<file path="config.mk">
export PLATFORM = ihp-sg13g2
export DESIGN_NAME = program_loader
export DESIGN_NICKNAME = d
export VERILOG_FILES = /design/src/rtl/loader_pkg.sv /design/src/rtl/uart_rx.sv /design/src/rtl/program_loader.sv
export SDC_FILE = /design/constraint.sdc
export NUM_CORES = 1
export LEC_CHECK = 0
export BUFFER_PORTS_ARGS = -buffer_cell sg13g2_buf_2
export CORE_MARGIN = 35
export CORE_UTILIZATION = 59
export CTS_CLUSTER_SIZE = 4
export DETAILED_ROUTE_END_ITERATION = 12
export PLACE_DENSITY = 0.91
export SLEW_MARGIN = 20
export SYNTH_ARGS = -nofsm -noshare
export SYNTH_HDL_FRONTEND = slang
export SYNTH_SLANG_ARGS = --single-unit
</file>
<file path="constraint.sdc">
create_clock -name i_clk -period 1.7 [get_ports i_clk]
set_input_delay 0.34 -clock i_clk [delete_from_list [all_inputs] [get_ports i_clk]]
set_output_delay 0.34 -clock i_clk [all_outputs]
set_load 0.02 [all_outputs]
</file>
<file path="src/rtl/loader_pkg.sv">
// Shared types and constants for the boot-time program loader.
// The loader FSM and the UART receiver both draw their encodings from here.
package loader_pkg;

  localparam int BYTE_W  = 8;
  localparam int WORD_W  = 32;
  localparam int COUNT_W = 16;
  localparam int ADDR_W  = 30;

  localparam logic [BYTE_W-1:0] HEADER_BYTE = 8'hA5;

  typedef enum logic [2:0] {
    ST_IDLE,
    ST_CNT_LO,
    ST_CNT_HI,
    ST_DATA,
    ST_CHECK,
    ST_DONE,
    ST_ERR
  } loader_state_t;

  typedef enum logic [1:0] {
    RX_IDLE,
    RX_START,
    RX_DATA,
    RX_STOP
  } rx_state_t;

  // States in which a frame is open: these are the only ones that time out or abort.
  function automatic logic in_frame(loader_state_t s);
    return (s == ST_CNT_LO) || (s == ST_CNT_HI) || (s == ST_DATA) || (s == ST_CHECK);
  endfunction

endpackage

</file>
<file path="src/rtl/uart_rx.sv">
// 8N1 UART receiver with a 2-FF synchronizer, mid-bit sampling and glitch rejection.
// Emits one-cycle byte_valid or frame_err pulses at the middle of the stop bit.
module uart_rx
  import loader_pkg::*;
#(
  parameter int CLKS_PER_BIT = 434
) (
  input  logic              i_clk,
  input  logic              i_rst,
  input  logic              i_rx,
  output logic [BYTE_W-1:0] o_byte,
  output logic              o_byte_valid,
  output logic              o_frame_err
);

  localparam int               CNT_W    = $clog2(CLKS_PER_BIT);
  localparam logic [CNT_W-1:0] LAST_CNT = CNT_W'(CLKS_PER_BIT - 1);
  localparam logic [CNT_W-1:0] HALF_CNT = CNT_W'(CLKS_PER_BIT / 2 - 1);

  rx_state_t         r_state;
  rx_state_t         w_next_state;
  logic [1:0]        r_rx_sync;
  logic              r_rx_prev;
  logic [CNT_W-1:0]  r_clk_cnt;
  logic [2:0]        r_bit_idx;
  logic [BYTE_W-1:0] r_shift;
  logic              r_byte_valid;
  logic              r_frame_err;
  logic              w_rx;
  logic              w_fall;
  logic              w_bit_tick;
  logic              w_half_tick;

  assign w_rx        = r_rx_sync[1];
  assign w_fall      = r_rx_prev && !w_rx;
  assign w_bit_tick  = (r_clk_cnt == LAST_CNT);
  assign w_half_tick = (r_clk_cnt == HALF_CNT);

  always_ff @(posedge i_clk) begin
    if (i_rst) r_state <= RX_IDLE;
    else       r_state <= w_next_state;
  end

  // A start bit that reads high again at its midpoint is treated as a glitch.
  always_comb begin
    w_next_state = r_state;
    case (r_state)
      RX_IDLE:  if (w_fall) w_next_state = RX_START;
      RX_START: if (w_half_tick) w_next_state = w_rx ? RX_IDLE : RX_DATA;
      RX_DATA:  if (w_bit_tick && (r_bit_idx == 3'd7)) w_next_state = RX_STOP;
      RX_STOP:  if (w_bit_tick) w_next_state = RX_IDLE;
      default:  w_next_state = RX_IDLE;
    endcase
  end

  always_ff @(posedge i_clk) begin
    if (i_rst) begin
      r_rx_sync    <= 2'b11;
      r_rx_prev    <= 1'b1;
      r_clk_cnt    <= '0;
      r_bit_idx    <= '0;
      r_shift      <= '0;
      r_byte_valid <= 1'b0;
      r_frame_err  <= 1'b0;
    end else begin
      r_rx_sync    <= {r_rx_sync[0], i_rx};
      r_rx_prev    <= w_rx;
      r_byte_valid <= 1'b0;
      r_frame_err  <= 1'b0;
      case (r_state)
        RX_IDLE: begin
          r_clk_cnt <= '0;
          r_bit_idx <= '0;
        end
        RX_START: r_clk_cnt <= w_half_tick ? '0 : r_clk_cnt + 1'b1;
        RX_DATA: begin
          if (w_bit_tick) begin
            r_clk_cnt <= '0;
            r_shift   <= {w_rx, r_shift[BYTE_W-1:1]};
            r_bit_idx <= r_bit_idx + 3'd1;
          end else begin
            r_clk_cnt <= r_clk_cnt + 1'b1;
          end
        end
        RX_STOP: begin
          if (w_bit_tick) begin
            r_clk_cnt    <= '0;
            r_byte_valid <= w_rx;
            r_frame_err  <= !w_rx;
          end else begin
            r_clk_cnt <= r_clk_cnt + 1'b1;
          end
        end
        default: r_clk_cnt <= '0;
      endcase
    end
  end

  assign o_byte       = r_shift;
  assign o_byte_valid = r_byte_valid;
  assign o_frame_err  = r_frame_err;

endmodule

</file>
<file path="src/rtl/program_loader.sv">
// Receives a framed, XOR-checksummed program image over UART, writes it into memory
// word by word, and holds the core in reset until a verified image has landed.
module program_loader
  import loader_pkg::*;
#(
  parameter int CLKS_PER_BIT = 434,
  parameter int MAX_WORDS    = 1024,
  parameter int TIMEOUT_CLKS = 2_000_000
) (
  input  logic               i_clk,
  input  logic               i_rst,
  input  logic               i_uart_rx,
  output logic               o_mem_wren,
  output logic [ADDR_W-1:0]  o_mem_addr,
  output logic [WORD_W-1:0]  o_mem_data,
  output logic               o_cpu_rst,
  output logic               o_busy,
  output logic               o_error,
  output logic [COUNT_W-1:0] o_words_loaded
);

  localparam int                 GAP_W     = $clog2(TIMEOUT_CLKS + 1);
  localparam logic [GAP_W-1:0]   GAP_LIMIT = GAP_W'(TIMEOUT_CLKS);
  localparam logic [COUNT_W-1:0] MAX_COUNT = COUNT_W'(MAX_WORDS);

  loader_state_t      r_state;
  loader_state_t      w_next_state;
  logic [BYTE_W-1:0]  w_byte;
  logic               w_byte_valid;
  logic               w_frame_err;
  logic [BYTE_W-1:0]  r_count_lo;
  logic [COUNT_W-1:0] r_word_count;
  logic [COUNT_W-1:0] r_words_loaded;
  logic [BYTE_W-1:0]  r_csum;
  logic [1:0]         r_byte_idx;
  logic [23:0]        r_word;
  logic [GAP_W-1:0]   r_gap_cnt;
  logic               r_mem_wren;
  logic [ADDR_W-1:0]  r_mem_addr;
  logic [WORD_W-1:0]  r_mem_data;
  logic [COUNT_W-1:0] w_count;
  logic               w_hdr;
  logic               w_in_frame;
  logic               w_timeout;
  logic               w_abort;
  logic               w_last_byte;

  uart_rx #(
    .CLKS_PER_BIT(CLKS_PER_BIT)
  ) u_uart_rx (
    .i_clk       (i_clk),
    .i_rst       (i_rst),
    .i_rx        (i_uart_rx),
    .o_byte      (w_byte),
    .o_byte_valid(w_byte_valid),
    .o_frame_err (w_frame_err)
  );

  assign w_count     = {w_byte, r_count_lo};
  assign w_hdr       = w_byte_valid && (w_byte == HEADER_BYTE);
  assign w_in_frame  = in_frame(r_state);
  assign w_timeout   = w_in_frame && (r_gap_cnt == GAP_LIMIT);
  assign w_abort     = w_frame_err || w_timeout;
  assign w_last_byte = (r_byte_idx == 2'd3) && ((r_words_loaded + 16'd1) == r_word_count);

  always_ff @(posedge i_clk) begin
    if (i_rst) r_state <= ST_IDLE;
    else       r_state <= w_next_state;
  end

  always_comb begin
    w_next_state = r_state;
    case (r_state)
      ST_IDLE, ST_DONE, ST_ERR: if (w_hdr) w_next_state = ST_CNT_LO;
      ST_CNT_LO: begin
        if (w_abort)           w_next_state = ST_ERR;
        else if (w_byte_valid) w_next_state = ST_CNT_HI;
      end
      ST_CNT_HI: begin
        if (w_abort)                  w_next_state = ST_ERR;
        else if (w_byte_valid) begin
          if (w_count > MAX_COUNT)    w_next_state = ST_ERR;
          else if (w_count == '0)     w_next_state = ST_CHECK;
          else                        w_next_state = ST_DATA;
        end
      end
      ST_DATA: begin
        if (w_abort)                          w_next_state = ST_ERR;
        else if (w_byte_valid && w_last_byte) w_next_state = ST_CHECK;
      end
      ST_CHECK: begin
        if (w_abort)           w_next_state = ST_ERR;
        else if (w_byte_valid) w_next_state = (w_byte == r_csum) ? ST_DONE : ST_ERR;
      end
      default: w_next_state = ST_IDLE;
    endcase
  end

  // Words are assembled LSB-first; the 4th byte completes the word and fires the write.
  always_ff @(posedge i_clk) begin
    if (i_rst) begin
      r_count_lo     <= '0;
      r_word_count   <= '0;
      r_words_loaded <= '0;
      r_csum         <= '0;
      r_byte_idx     <= '0;
      r_word         <= '0;
      r_gap_cnt      <= '0;
      r_mem_wren     <= 1'b0;
      r_mem_addr     <= '0;
      r_mem_data     <= '0;
    end else begin
      r_mem_wren <= 1'b0;
      if (!w_in_frame || w_byte_valid) r_gap_cnt <= '0;
      else                             r_gap_cnt <= r_gap_cnt + 1'b1;
      case (r_state)
        ST_IDLE, ST_DONE, ST_ERR: begin
          if (w_hdr) begin
            r_words_loaded <= '0;
            r_csum         <= '0;
            r_byte_idx     <= '0;
          end
        end
        ST_CNT_LO: begin
          if (w_byte_valid) begin
            r_count_lo <= w_byte;
            r_csum     <= r_csum ^ w_byte;
          end
        end
        ST_CNT_HI: begin
          if (w_byte_valid) begin
            r_word_count <= w_count;
            r_csum       <= r_csum ^ w_byte;
          end
        end
        ST_DATA: begin
          if (w_byte_valid) begin
            r_csum     <= r_csum ^ w_byte;
            r_word     <= {w_byte, r_word[23:8]};
            r_byte_idx <= r_byte_idx + 2'd1;
            if (r_byte_idx == 2'd3) begin
              r_mem_wren     <= 1'b1;
              r_mem_addr     <= {{(ADDR_W - COUNT_W){1'b0}}, r_words_loaded};
              r_mem_data     <= {w_byte, r_word};
              r_words_loaded <= r_words_loaded + 16'd1;
            end
          end
        end
        default: ;
      endcase
    end
  end

  assign o_mem_wren     = r_mem_wren;
  assign o_mem_addr     = r_mem_addr;
  assign o_mem_data     = r_mem_data;
  assign o_cpu_rst      = (r_state != ST_DONE);
  assign o_busy         = w_in_frame;
  assign o_error        = (r_state == ST_ERR);
  assign o_words_loaded = r_words_loaded;

endmodule

</file>
Word-level counts from Yosys, hierarchy flattened
Index checks and enable logic that the tools add are counted.
{"block": "classes", "bitwise": 5, "addsub": 5, "n_eq_ne": 31, "reduce_logical": 36, "order_cmp": 1, "n_mux": 35}
{"operator": "16-bit 2-to-1 mux", "n": 3}
{"operator": "3-bit 2-to-1 mux", "n": 12}
{"operator": "16-bit one-hot mux with 2 select lines", "n": 1}
{"operator": "9-bit one-hot mux with 3 select lines", "n": 1}
{"operator": "21-bit by 1-bit adder with 21-bit output (second input constant)", "n": 1}
{"operator": "21-bit equality test (second input constant)", "n": 1}
{"operator": "9-bit 2-to-1 mux", "n": 2}
{"operator": "16-bit by 1-bit adder with 16-bit output (second input constant)", "n": 1}
{"operator": "16-bit equality test", "n": 1}
{"operator": "16-bit by 11-bit > comparator with 1-bit output (second input constant)", "n": 1}
{"operator": "16-bit zero test", "n": 1}
{"operator": "2-bit 2-to-1 mux", "n": 8}
{"operator": "8-bit 2-to-1 mux", "n": 2}
{"operator": "2-bit by 1-bit != test with 1-bit output (second input constant)", "n": 8}
{"operator": "8-bit one-hot mux with 2 select lines", "n": 1}
{"operator": "3-bit one-hot mux with 5 select lines", "n": 1}
{"operator": "3-bit equality test (second input constant)", "n": 4}
{"operator": "3-bit by 2-bit != test with 1-bit output (second input constant)", "n": 4}
{"operator": "3-bit OR reduction", "n": 4}
{"operator": "2-bit AND reduction", "n": 5}
{"operator": "9-bit by 1-bit adder with 9-bit output (second input constant)", "n": 1}
{"operator": "9-bit by 8-bit equality test with 1-bit output (second input constant)", "n": 1}
{"operator": "9-bit equality test (second input constant)", "n": 1}
{"operator": "3-bit AND reduction", "n": 3}
{"operator": "25 further kinds", "n": 45}
{"block": "totals", "ff_bits": 174, "elab_cells": 132, "in_bits": 3, "out_inout_bits": 82}

Depth between registers and ports, before layout
Gate-level depths: netlist of the first run.
{"block": "depth", "depth_word": 8, "depth_mapped": 10, "ltp_nobuf": 7}

Hierarchy
Synthesis of the first run repeated with hierarchy kept, for this count alone.
{"block": "unflattened", "cells_unflattened": 991, "area_unflattened_um2": 15938.9}
{"mod": "program_loader", "seq_area_each_um2": 7201.4, "n_inst": 1, "area_each_um2": 13596.6, "cells_each": 857}
{"mod": "uart_rx", "seq_area_each_um2": 1322.7, "n_inst": 1, "area_each_um2": 2342.4, "cells_each": 134}

Least setup slack after synthesis of the first run
No wires, ideal clock.
{"block": "synth_timing", "kind": "reg-to-reg", "start": "reg r_words_loaded[6], in the netlist o_words_loaded[6]", "end": "reg r_state[2]", "path_slack_ns": 0.146, "t_required_ns": 1.583, "n_path_buf": 3, "synth_period_minus_slack_ns": 1.554, "path_stages_with_launch": 11, "t_arrival_ns": 1.437, "setup_time_ns": 0.117, "path_cell_list": "dfrbpq_1 -> buf_2 -> and4_1 -> buf_2 -> and4_1 -> buf_1 -> nor2b_1 -> nor4_1 -> nand4_1 -> o21ai_1 -> a21o_1"}
{"block": "synth_between", "elab_chain_len": 6}
{"item": "start: declaration", "line_no": "program_loader.sv:33", "source": "logic [COUNT_W-1:0] r_words_loaded;"}
{"item": "start signal: assignment", "line_no": "program_loader.sv:145", "source": "r_words_loaded <= r_words_loaded + 16'd1;"}
{"item": "16-bit by 1-bit adder with 16-bit output", "line_no": "program_loader.sv:64", "source": "assign w_last_byte = (r_byte_idx == 2'd3) && ((r_words_loaded + 16'd1) == r_word_count);"}
{"item": "16-bit equality test", "line_no": "program_loader.sv:64"}
{"item": "1-bit logical AND", "line_no": "program_loader.sv:64"}
{"item": "1-bit logical AND", "line_no": "program_loader.sv:89", "source": "else if (w_byte_valid && w_last_byte) w_next_state = ST_CHECK;"}
{"item": "3-bit by 2-bit != test with 1-bit output (no source line)"}
{"item": "5-bit AND reduction (no source line)"}
{"item": "end signal: assignment", "line_no": "program_loader.sv:68", "source": "else r_state <= w_next_state;"}
{"item": "end: declaration", "line_no": "program_loader.sv:26", "source": "loader_state_t r_state;"}
No other way between the ends.
A chain may end at the register's enable or synchronous reset.

Worst setup path in the final report of the first run
{"block": "layout_timing", "start": "reg r_state[0]", "end": "reg r_mem_data[26], in the netlist o_mem_data[26]"}
{"block": "layout_between", "elab_chain_len": 2}
{"item": "3-bit by 2-bit equality test with 1-bit output", "line_no": "program_loader.sv:116", "source": "case (r_state)"}
{"item": "3-bit AND reduction (no source line)"}
{"item": "end signal: assignment", "line_no": "program_loader.sv:144", "source": "r_mem_data <= {w_byte, r_word};"}
{"item": "end: declaration", "line_no": "program_loader.sv:40", "source": "logic [WORD_W-1:0] r_mem_data;"}
No other way between the ends.

==> impl_metrics.py, run 1 <==
metrics = {
    "outcome": {
        "outcome": "finished, violations left",
        "violations": "max-fanout violations",
    },
    "clock_network": {
        "clock_latency_ns": 0.38,
        "htree_levels": 5,
        "cts_tree": "built",
        "clk_pin_slew_ns": 0.03,
        "hold_buffers": 0,
        "numCtsBuffers": 49,
        "clock-root-buffer": "buf_8",
        "clock_sinks": 174,
        "clockBufferDepth": 3,
    },
    "route": {
        "drc": 0,
        "drt_iter0_drc": 518,
        "antenna_left": 0,
        "vias": 7708,
        "wl_per_cell_microns": 23.7,
        "vias_per_cell": 5.72,
        "wl_microns": 32000,
        "first_pass_iters": 5,
    },
    "setup_path": {
        "r2r_setup_slack_ns": 0.09,
        "worstPathRequired_ns": 1.95,
        "worst_path_largest_cell_delay_ns": 0.30,
        "crit_slowest_cell": "dfrbpq_1",
        "arrival_ns": 1.86,
        "crit_chain": "nand2_1, nor3_2, nand3_1, buf_1, buf_1, buf_1, buf_1, nand2_1, a21oi_1",
        "cp-end-kind": "flop",
        "cp_max_fo": 8,
        "cp-start-kind": "flop",
        "cp_common_cell": "buf_1",
        "timing.rr.start": "r_state[0]",
        "r2r_end": "o_mem_data[26]",
        "rr_worst_depth": 9,
        "critPathKind": "flop to flop",
    },
    "power": {
        "peakVddDrop_uv": 27400,
        "p_leak_uw": 0.576,
        "p_per_area_nw_per_um2": 520,
    },
    "layout": {
        "syn2layout_area_growth_pct": 21.4,
        "fin_util": 0.731,
        "n_fill_cell": 1121,
        "layout-drive-gt1-share": 0.0980,
        "antennaDiodeCount": 0,
        "finalNetCount": 1338,
    },
    "timing": {
        "fanout_violations": 1,
        "min_period_ns": 1.61,
        "max_freq_mhz": 622,
        "hold_violations": 0,
        "maxSlewViolCount": 0,
        "final-setup-viol-count": 0,
        "period_share": 0.945,
        "worst_pin_slew_ns": 0.277,
        "max_slew_margin": 0.890,
        "layout_setup_ws_ns": 0.0935,
        "finClkSkew_ns": 0.0139,
    },
    "placed_design": {
        "io_buffer_count": 70,
        "preCtsSetupSlack_ns": 0.109,
        "gp_congestion": 0.506,
        "dp_hpwl_microns": 23100,
    },
    "yosys": {
        "synthMuxAreaShare": 0.00898,
        "yosysSeqAreaShare": 0.527,
        "synthXorXnorAreaFrac": 0.0494,
        "synth-seq-cells": 174,
        "synth_area_sq_um": 16200,
        "yosysUniqueCellTypes": 34,
        "synthCells": 1035,
        "avgSynthCellArea_sq_um": 15.6,
        "ys_warn_count": 1,
        "synth_compound_area_frac": 0.110,
        "yosys.area_share.simple": 0.239,
        "synth_comb_area_leader": "simple AND/OR/NAND/NOR gates",
    },
    "floorplan": {
        "ioPinCount": 85,
        "num_rows": 43,
        "chipHeight_microns": 236,
        "dieArea_sq_um": 55500,
        "start_util": 0.602,
        "taps": 0,
        "die_x_microns": 236,
        "coreArea_sq_um": 26800,
    },
    "global_route": {
        "grt_max_degree": 17,
        "grt_pass1_vias": 7556,
        "grt_pass1_wl_microns": 50000,
        "grt_overflow": 0,
        "antenna_found_initial": 0,
        "grt_usage": 0.0758,
    },
    "worst_hold_path": {
        "whs_path_depth": 2,
        "hold_end": "u_uart_rx.r_rx_sync[0]",
        "hold_path_startpoint": "i_uart_rx",
        "hold_path_class": "primary input to flop",
    },
    "job": {
        "drv_cap": 0,
    },
}
==> worst max path at each step <==
stage | start | to | slack [ns] | cells past startpoint
floorplan | o_words_loaded[6] | r_state[2] | 0.15 | 10
global placement | r_state[0] | o_mem_data[12] | 0.18 | 9
detailed placement | r_state[0] | o_mem_addr[13] | 0.11 | 9
CTS | r_state[2] | o_error | 0.04 | 4
global route | o_words_loaded[3] | r_state[0] | -0.004 | 8
finish | r_state[0] | o_mem_data[26] | 0.09 | 9
==> worst max-delay path, delay by kind of cell (launching register included) <==
family                 cells  cell delay (ns)
AOI/OAI and AO/OA          1             0.07
DFF                        1             0.30
and+or+nand+nor            4             0.47
buffers and inverters      4             0.65
==> routing by layer <==
layer   vias up  track usage  wire (microns)
Metal1     3976            -               -
Metal2     3455        0.203           17700
Metal3      275        0.106           12500
Metal4        2      0.00470            1790
Metal5        -            0              18
==> cell usage in the layout (no fill, tap or decap), types with 17 or more instances in the layout <==
master	n
a21oi_1	123
buf_1	97
buf_2	74
buf_8	33
dfrbpq_1	174
inv_1	43
nand2_1	254
nand3_1	21
nand4_1	19
nor2_1	68
nor3_1	19
nor4_1	17
o21ai_1	40
tiehi	174
xnor2_1	29
xor2_1	26
==> synth_stat cells <==
library cell | instances | area share
buf_8 | 2 | 0.0029
or2_1 | 2 | 0.0011
mux2_1 | 8 | 0.0090
buf_4 | 3 | 0.0027
or4_1 | 3 | 0.0027
nor4_2 | 1 | 0.0013
a221oi_1 | 5 | 0.0045
and2_1 | 12 | 0.0067
nand2_1 | 254 | 0.11
tiehi | 1 | 0.00045
tielo | 1 | 0.00045
buf_2 | 22 | 0.012
a22oi_1 | 13 | 0.0087
inv_2 | 1 | 0.00045
nor3_1 | 20 | 0.011
nor2b_1 | 13 | 0.0073
a21o_1 | 7 | 0.0055
xnor2_1 | 29 | 0.026
dfrbpq_1 | 174 | 0.53
nor2_1 | 71 | 0.032
nand3_1 | 21 | 0.012
nand4_1 | 19 | 0.013
nand2b_1 | 15 | 0.0084
o21ai_1 | 40 | 0.022
and4_1 | 5 | 0.0045
xor2_1 | 26 | 0.023
buf_1 | 81 | 0.036
nor3_2 | 2 | 0.0020
and3_1 | 5 | 0.0039
inv_1 | 29 | 0.0098
nor4_1 | 18 | 0.012
a21oi_1 | 123 | 0.069
or3_1 | 3 | 0.0024
nand3b_1 | 6 | 0.0047
==> cell type report <==
cell class / instances / area [sq um] / share of cell area
flip-flops and latches: 174 / 8520 / 0.434
inverters: 30 / 165 / 0.00841
clock buffers: 49 / 1500 / 0.0766
multi-input cells: 721 / 6620 / 0.337
tie cells: 188 / 1360 / 0.0695
repair buffers: 171 / 1380 / 0.0701
clock inverters: 14 / 76.2 / 0.00388
==> power breakdown <==
group | internal, uW | switching (uW)
Clock | 2820 | 1350
Sequential | 5580 | 37.9
Combinational | 113 | 298
==> kinds of logic after synthesis <==
family	after synthesis
AOI/OAI and AO/OA	188
xor gates and xnor gates	55
buffers and inverters	138
DFF	174
muxes	8
other	2
and+or+nand+nor	470
==> through the flow <==
step / area, sq um / power, uW / hold slack (ns) / setup TNS [ns] / cells
after global routing: 19600 / 10500 / 0.109 / -0.00388 / 1347
after detailed placement: 18000 / 6030 / 0.273 / 0 / 1280
after floorplan: 17500 / 5970 / 0.266 / 0 / 1221
after CTS: 19600 / 10200 / 0.126 / 0 / 1343
final: 19600 / 10200 / 0.141 / 0 / 1347
after global placement: 18000 / 6020 / 0.274 / 0 / 1280
==> sequential cells by signal, summed over array words and instances (netlist names), 2 cells and up <==
signal and flops:
o_mem_addr 16, o_mem_data 32, o_words_loaded 16, r_byte_idx 2, r_count_lo 8, r_csum 8, r_gap_cnt 21, r_state 3
r_word 24, r_word_count 16, u_uart_rx.o_byte 8, u_uart_rx.r_bit_idx 3, u_uart_rx.r_clk_cnt 9, u_uart_rx.r_rx_sync 2, u_uart_rx.r_state 2
==> what timing repair did <==
action	CTS	global route
setup endpoints to repair	0	23
resized for setup	0	5
endpoints found under the hold margin	0	0
setup buffers	0	4
Note: power is estimated with default switching activity, not from simulation.
==> run 2: changes to the inputs <==
PLACE_DENSITY = 0.85   (was 0.91)
==> run 2 against run 1 <==
Net effect:
- the flow still finishes with violations (max-fanout violations)
- maximum frequency is 1.8% higher
- critical path depth stayed put
- global-route usage is 0.29 points lower
- sequential share of layout area is 0.084 points higher
- clock-buffer cell count stayed put
- design area is 0.19% lower
- highest routed layer is now Metal4
==> impl_metrics.py, run 2 (synthesized netlist as in run 1, its figures left out) <==
metrics = {
    "setup_path": {
        "cp_max_fo": 5,
        "worst_path_largest_cell_delay_ns": 0.24,
        "r2r_end": "r_state[2]",
        "critPathKind": "flop to flop",
        "worstPathRequired_ns": 1.97,
        "cp_common_cell": "nand4_1",
        "crit_chain": "and4_1, nand4_1, buf_4, or4_1, nand3_1, nand4_1, o21ai_1, buf_2, a21o_1",
        "r2r_setup_slack_ns": 0.12,
        "crit_start": "o_words_loaded[4]",
        "rr_worst_depth": 9,
        "crit_slowest_cell": "and4_1",
        "cp-start-kind": "flop",
        "arrival_ns": 1.85,
        "timing.rr.start": "o_words_loaded[4]",
        "crit_path_end": "r_state[2]",
        "cp-end-kind": "flop",
    },
    "clock_network": {
        "hold_buffers": 0,
        "clock_latency_ns": 0.39,
        "clockBufferDepth": 3,
        "clock-root-buffer": "buf_8",
        "cts_tree": "built",
        "clk_pin_slew_ns": 0.03,
        "clock_sinks": 174,
        "numCtsBuffers": 49,
        "htree_levels": 5,
    },
    "timing": {
        "period_share": 0.928,
        "finClkSkew_ns": 0.0260,
        "maxSlewViolCount": 0,
        "max_freq_mhz": 634,
        "hold_violations": 0,
        "rsz0062_at_grt": "yes",
        "whs_ns": 0.132,
        "layout_setup_ws_ns": 0.122,
        "worst_pin_slew_ns": 0.247,
        "min_period_ns": 1.58,
        "max_slew_margin": 0.902,
        "final-setup-viol-count": 0,
        "fanout_violations": 1,
    },
    "placed_design": {
        "gp_congestion": 0.505,
        "preCtsSetupSlack_ns": 0.134,
        "io_buffer_count": 70,
        "dp_hpwl_microns": 22500,
    },
    "outcome": {
        "violations": "max-fanout violations",
        "outcome": "finished, violations left",
    },
    "layout": {
        "layout-drive-gt1-share": 0.0991,
        "final_common_cell": "nand2_1",
        "syn2layout_area_growth_pct": 21.1,
        "fin_util": 0.730,
        "n_fill_cell": 1160,
        "seq_area_sq_um": 8520,
        "final_cell_mix": "nand2_1 (253), dfrbpq_1 (174), tiehi (174)",
        "finalNetCount": 1333,
        "multiInputGateArea_sq_um": 6610,
        "largest_reg_flops": 32,
        "antennaDiodeCount": 0,
    },
    "global_route": {
        "grt_usage": 0.0729,
        "grt_max_degree": 17,
        "antenna_found_initial": 0,
        "grt_overflow": 0,
        "grt_pass1_vias": 7309,
        "grt_pass1_wl_microns": 47800,
    },
    "route": {
        "vias": 7663,
        "wl_metal4_microns": 1370,
        "antenna_left": 0,
        "drc": 0,
        "drt_iter0_drc": 457,
        "wl_metal2_microns": 17300,
        "wl_per_cell_microns": 22.9,
        "wl_microns": 30700,
        "vias_per_cell": 5.71,
        "metal3_wirelength_microns": 12000,
        "first_pass_iters": 4,
    },
    "floorplan": {
        "taps": 0,
        "dieArea_sq_um": 55500,
        "start_util": 0.602,
        "coreArea_sq_um": 26800,
        "num_rows": 43,
        "chipHeight_microns": 236,
        "die_x_microns": 236,
        "ioPinCount": 85,
    },
    "power": {
        "power_uw": 10200,
        "p_per_area_nw_per_um2": 520,
        "peakVddDrop_uv": 12300,
        "p_leak_uw": 0.571,
    },
    "worst_hold_path": {
        "hold_path_class": "primary input to flop",
    },
    "job": {
        "drv_cap": 0,
    },
}
## run 2: repair_timing
item	in CTS	in global routing
setup buffers	0	2
resized for setup	0	5
setup endpoints to repair	0	23
## run 2: layout make-up
| class | count | area share |
|---|---|---|
| flip-flops and latches | 174 | 0.435 |
| multi-input cells | 721 | 0.337 |
| clock buffers | 49 | 0.0768 |
| tie cells | 188 | 0.0697 |
| repair buffers | 166 | 0.0688 |
| inverters | 30 | 0.00843 |
| clock inverters | 14 | 0.00389 |
## run 2: stage by stage
stage | std cells | area, sq um | setup TNS, ns
finish | 1342 | 19600 | 0
global route | 1342 | 19600 | -0.0150
CTS | 1340 | 19500 | 0
detailed placement | 1277 | 18000 | 0
global placement | 1277 | 18000 | 0
floorplan | 1221 | 17500 | 0
## run 2: per-layer routing
| layer | global-route usage | vias up | part of all wire |
|---|---|---|---|
| Metal1 | - | 3948 | - |
| Metal2 | 0.200 | 3441 | 0.56 |
| Metal3 | 0.101 | 274 | 0.39 |
| Metal4 | 0.000784 | 0 | 0.045 |
| Metal5 | 0 | - | 0 |
## run 2: worst max-delay path: cells and delay by family (launching register included)
kind / cells / cell delay, ns
AND/OR/NAND/NOR: 5 / 0.78
buffers and inverters: 2 / 0.23
flip-flops: 1 / 0.22
AO/OA/AOI/OAI: 2 / 0.22
## run 2: worst min-delay path by stage
stage | from | endpoint | slack, ns | cells past startpoint
floorplan | u_uart_rx.r_rx_sync[0] | u_uart_rx.r_rx_sync[1] | 0.27 | 1
global placement | u_uart_rx.r_rx_sync[0] | u_uart_rx.r_rx_sync[1] | 0.27 | 1
detailed placement | u_uart_rx.r_rx_sync[0] | u_uart_rx.r_rx_sync[1] | 0.27 | 1
CTS | i_uart_rx | u_uart_rx.r_rx_sync[0] | 0.12 | 2
global route | i_uart_rx | u_uart_rx.r_rx_sync[0] | 0.1 | 2
finish | i_uart_rx | u_uart_rx.r_rx_sync[0] | 0.13 | 2
## run 2: power by group
part | internal, uW | switching, uW
combinational | 113 | 282
clock | 2820 | 1360
sequential | 5580 | 36.5
==> run 3: changes to the inputs <==
SETUP_SLACK_MARGIN = 0.4   (was not set)
==> run 3 against run 2 <==
Net effect:
- the flow finishes with violations (max-fanout violations, negative setup slack)
- clock skew is 0.017 ns lower
- register-to-register slack worse by 0.14 ns
- worst setup slack worse by 0.14 ns
- non-clock buffer count is 80 higher
- combinational power is 72% higher
- routed wire length is 26% higher
- critical path type unchanged
- largest power group unchanged
==> impl_metrics.py, run 3 (synthesized netlist as in run 1, its figures left out) <==
metrics = {
    "floorplan": {
        "die_x_microns": 236,
        "coreArea_sq_um": 26800,
        "ioPinCount": 85,
        "dieArea_sq_um": 55500,
        "start_util": 0.602,
        "num_rows": 43,
        "taps": 0,
        "chipHeight_microns": 236,
    },
    "power": {
        "peakVddDrop_uv": 8320,
        "switching_share": 0.174,
        "pwr-share-seq": 0.535,
        "p_per_area_nw_per_um2": 488,
        "switchingPower_uw": 1830,
        "p_int_uw": 8690,
        "p_leak_uw": 0.520,
        "clkPwrFrac": 0.401,
        "p_comb_frac": 0.065,
        "power_uw": 10500,
    },
    "clock_network": {
        "clock-root-buffer": "buf_8",
        "clock_sinks": 174,
        "numCtsBuffers": 49,
        "htree_levels": 5,
        "clock_latency_ns": 0.38,
        "cts_tree": "built",
        "clockBufferDepth": 3,
        "clk_pin_slew_ns": 0.03,
    },
    "timing": {
        "fanout_violations": 1,
        "finClkSkew_ns": 0.00888,
        "max_slew_margin": 0.885,
        "min_period_ns": 1.72,
        "setup_tns_ns": -0.0200,
        "whs_ns": 0.138,
        "hold_violations": 0,
        "maxSlewViolCount": 0,
        "max_freq_mhz": 581,
        "rsz0062_at_grt": "yes",
        "layout_setup_ws_ns": -0.0200,
        "worst_pin_slew_ns": 0.289,
        "final-setup-viol-count": 1,
        "period_share": 1.01,
    },
    "route": {
        "antenna_left": 0,
        "drc": 0,
        "drt_iter0_drc": 665,
        "first_pass_iters": 4,
        "vias": 8691,
        "vias_per_cell": 6.11,
        "wl_per_cell_microns": 27.3,
        "wl_microns": 38800,
    },
    "global_route": {
        "antenna_found_initial": 0,
        "grt_usage": 0.0734,
        "grt_pass1_wl_microns": 48400,
        "grt_overflow": 0,
        "grt_max_degree": 17,
        "grt_pass1_vias": 7387,
    },
    "layout": {
        "antennaDiodeCount": 0,
        "largest_reg_flops": 32,
        "n_fill_cell": 900,
        "syn2layout_area_growth_pct": 33.3,
        "final_common_cell": "nand2_1",
        "layout-drive-gt1-share": 0.223,
        "fin_util": 0.803,
        "finalNetCount": 1413,
        "final_cell_mix": "nand2_1 (204), tiehi (174), dfrbpq_1 (152)",
    },
    "worst_hold_path": {
        "whs_path_depth": 2,
        "hold_path_class": "primary input to flop",
    },
    "setup_path": {
        "path_depth": 8,
        "worst_path_largest_cell_delay_ns": 0.24,
        "cp-start-kind": "flop",
        "crit_slowest_cell": "a221oi_1",
        "arrival_ns": 1.92,
        "worstPathRequired_ns": 1.90,
        "cp-end-kind": "flop",
        "cp_top_family": "compound AO/OA/AOI/OAI gates",
        "rr_worst_depth": 8,
        "critPathKind": "flop to flop",
        "critPathBufInv": 1,
        "cp_max_fo": 4,
        "crit_chain": "and4_2, nand4_1, buf_2, o21ai_1, nand4_1, o21ai_1, o21ai_1, a221oi_1",
        "cp_common_cell": "o21ai_1",
        "r2r_setup_slack_ns": -0.02,
    },
    "placed_design": {
        "dp_hpwl_microns": 22500,
        "io_buffer_count": 70,
        "gp_congestion": 0.503,
        "preCtsSetupSlack_ns": 0.0887,
    },
    "outcome": {
        "outcome": "finished, violations left",
        "violations": "max-fanout violations, negative setup slack",
    },
    "job": {
        "drv_cap": 0,
    },
}
==> run 3: cell types whose count changed in the layout (fill, tap and decap cells not counted), moves of 8 or more <==
cell      delta
a21oi_1     -44
a21oi_2     +44
buf_1       +35
buf_16      +11
buf_2        +8
buf_8       +21
dfrbpq_1    -22
dfrbpq_2    +22
nand2_1     -49
nand2_2     +49
nor2_1      -11
nor2_2      +11
==> run 3: per-layer routing <==
metal / GRT usage / vias up / wire length [microns]
Metal5: 0 / - / 30
Metal2: 0.197 / 4016 / 20500
Metal4: 0.000470 / 8 / 3680
Metal3: 0.106 / 554 / 14600
Metal1: - / 4113 / -
==> run 3: repair_timing <==
item | 4_1_cts | 5_1_grt
hold buffers | 0 | 0
pin swaps | 17 | 62
gates resized for setup | 31 | 209
endpoints found under the setup margin | 94 | 127
setup buffers | 25 | 56
==> run 3: worst register-to-register path: stages, from the launching register on <==
cell      delay, ns
dfrbpq_2       0.20
and4_2         0.19
nand4_1        0.19
buf_2          0.14
o21ai_1        0.14
nand4_1        0.16
o21ai_1        0.13
o21ai_1        0.15
a221oi_1       0.24
==> run 3: worst paths after layout <==
kind,startpoint,endpoint
worst max-delay path,o_words_loaded[3],r_state[1]
worst min-delay path,i_uart_rx,u_uart_rx.r_rx_sync[0]
worst max register to register,o_words_loaded[3],r_state[1]
worst min register to register,u_uart_rx.r_rx_sync[0],u_uart_rx.r_rx_sync[1]
==> run 3: final cells by class <==
type,count,area [sq um],area share
clock buffer,50,1510,0.0701
clock inverter,14,76.2,0.00354
inverter,30,180,0.00833
multi-input combinational,721,7110,0.330
sequential,174,8560,0.397
tie,188,1360,0.0633
timing repair buffer,246,2750,0.128
==> run 3: per-stage QoR <==
step           instances  area [sq um]
2_1_floorplan       1221         17700
3_3_place_gp        1278         18000
3_5_place_dp        1278         18000
4_1_cts             1367         19900
5_1_grt             1423         21600
6_report            1423         21600
==> run 3: power by group through the flow <==
| stage | clock network, uW | registers (uW) | logic [uW] |
|---|---|---|---|
| after CTS | 4200 | 5620 | 441 |
| final | 4220 | 5620 | 679 |
| after global placement | 0 | 5660 | 380 |
| after global routing | 4410 | 5620 | 731 |
| after floorplan | 0 | 5640 | 359 |
| after detailed placement | 0 | 5660 | 385 |
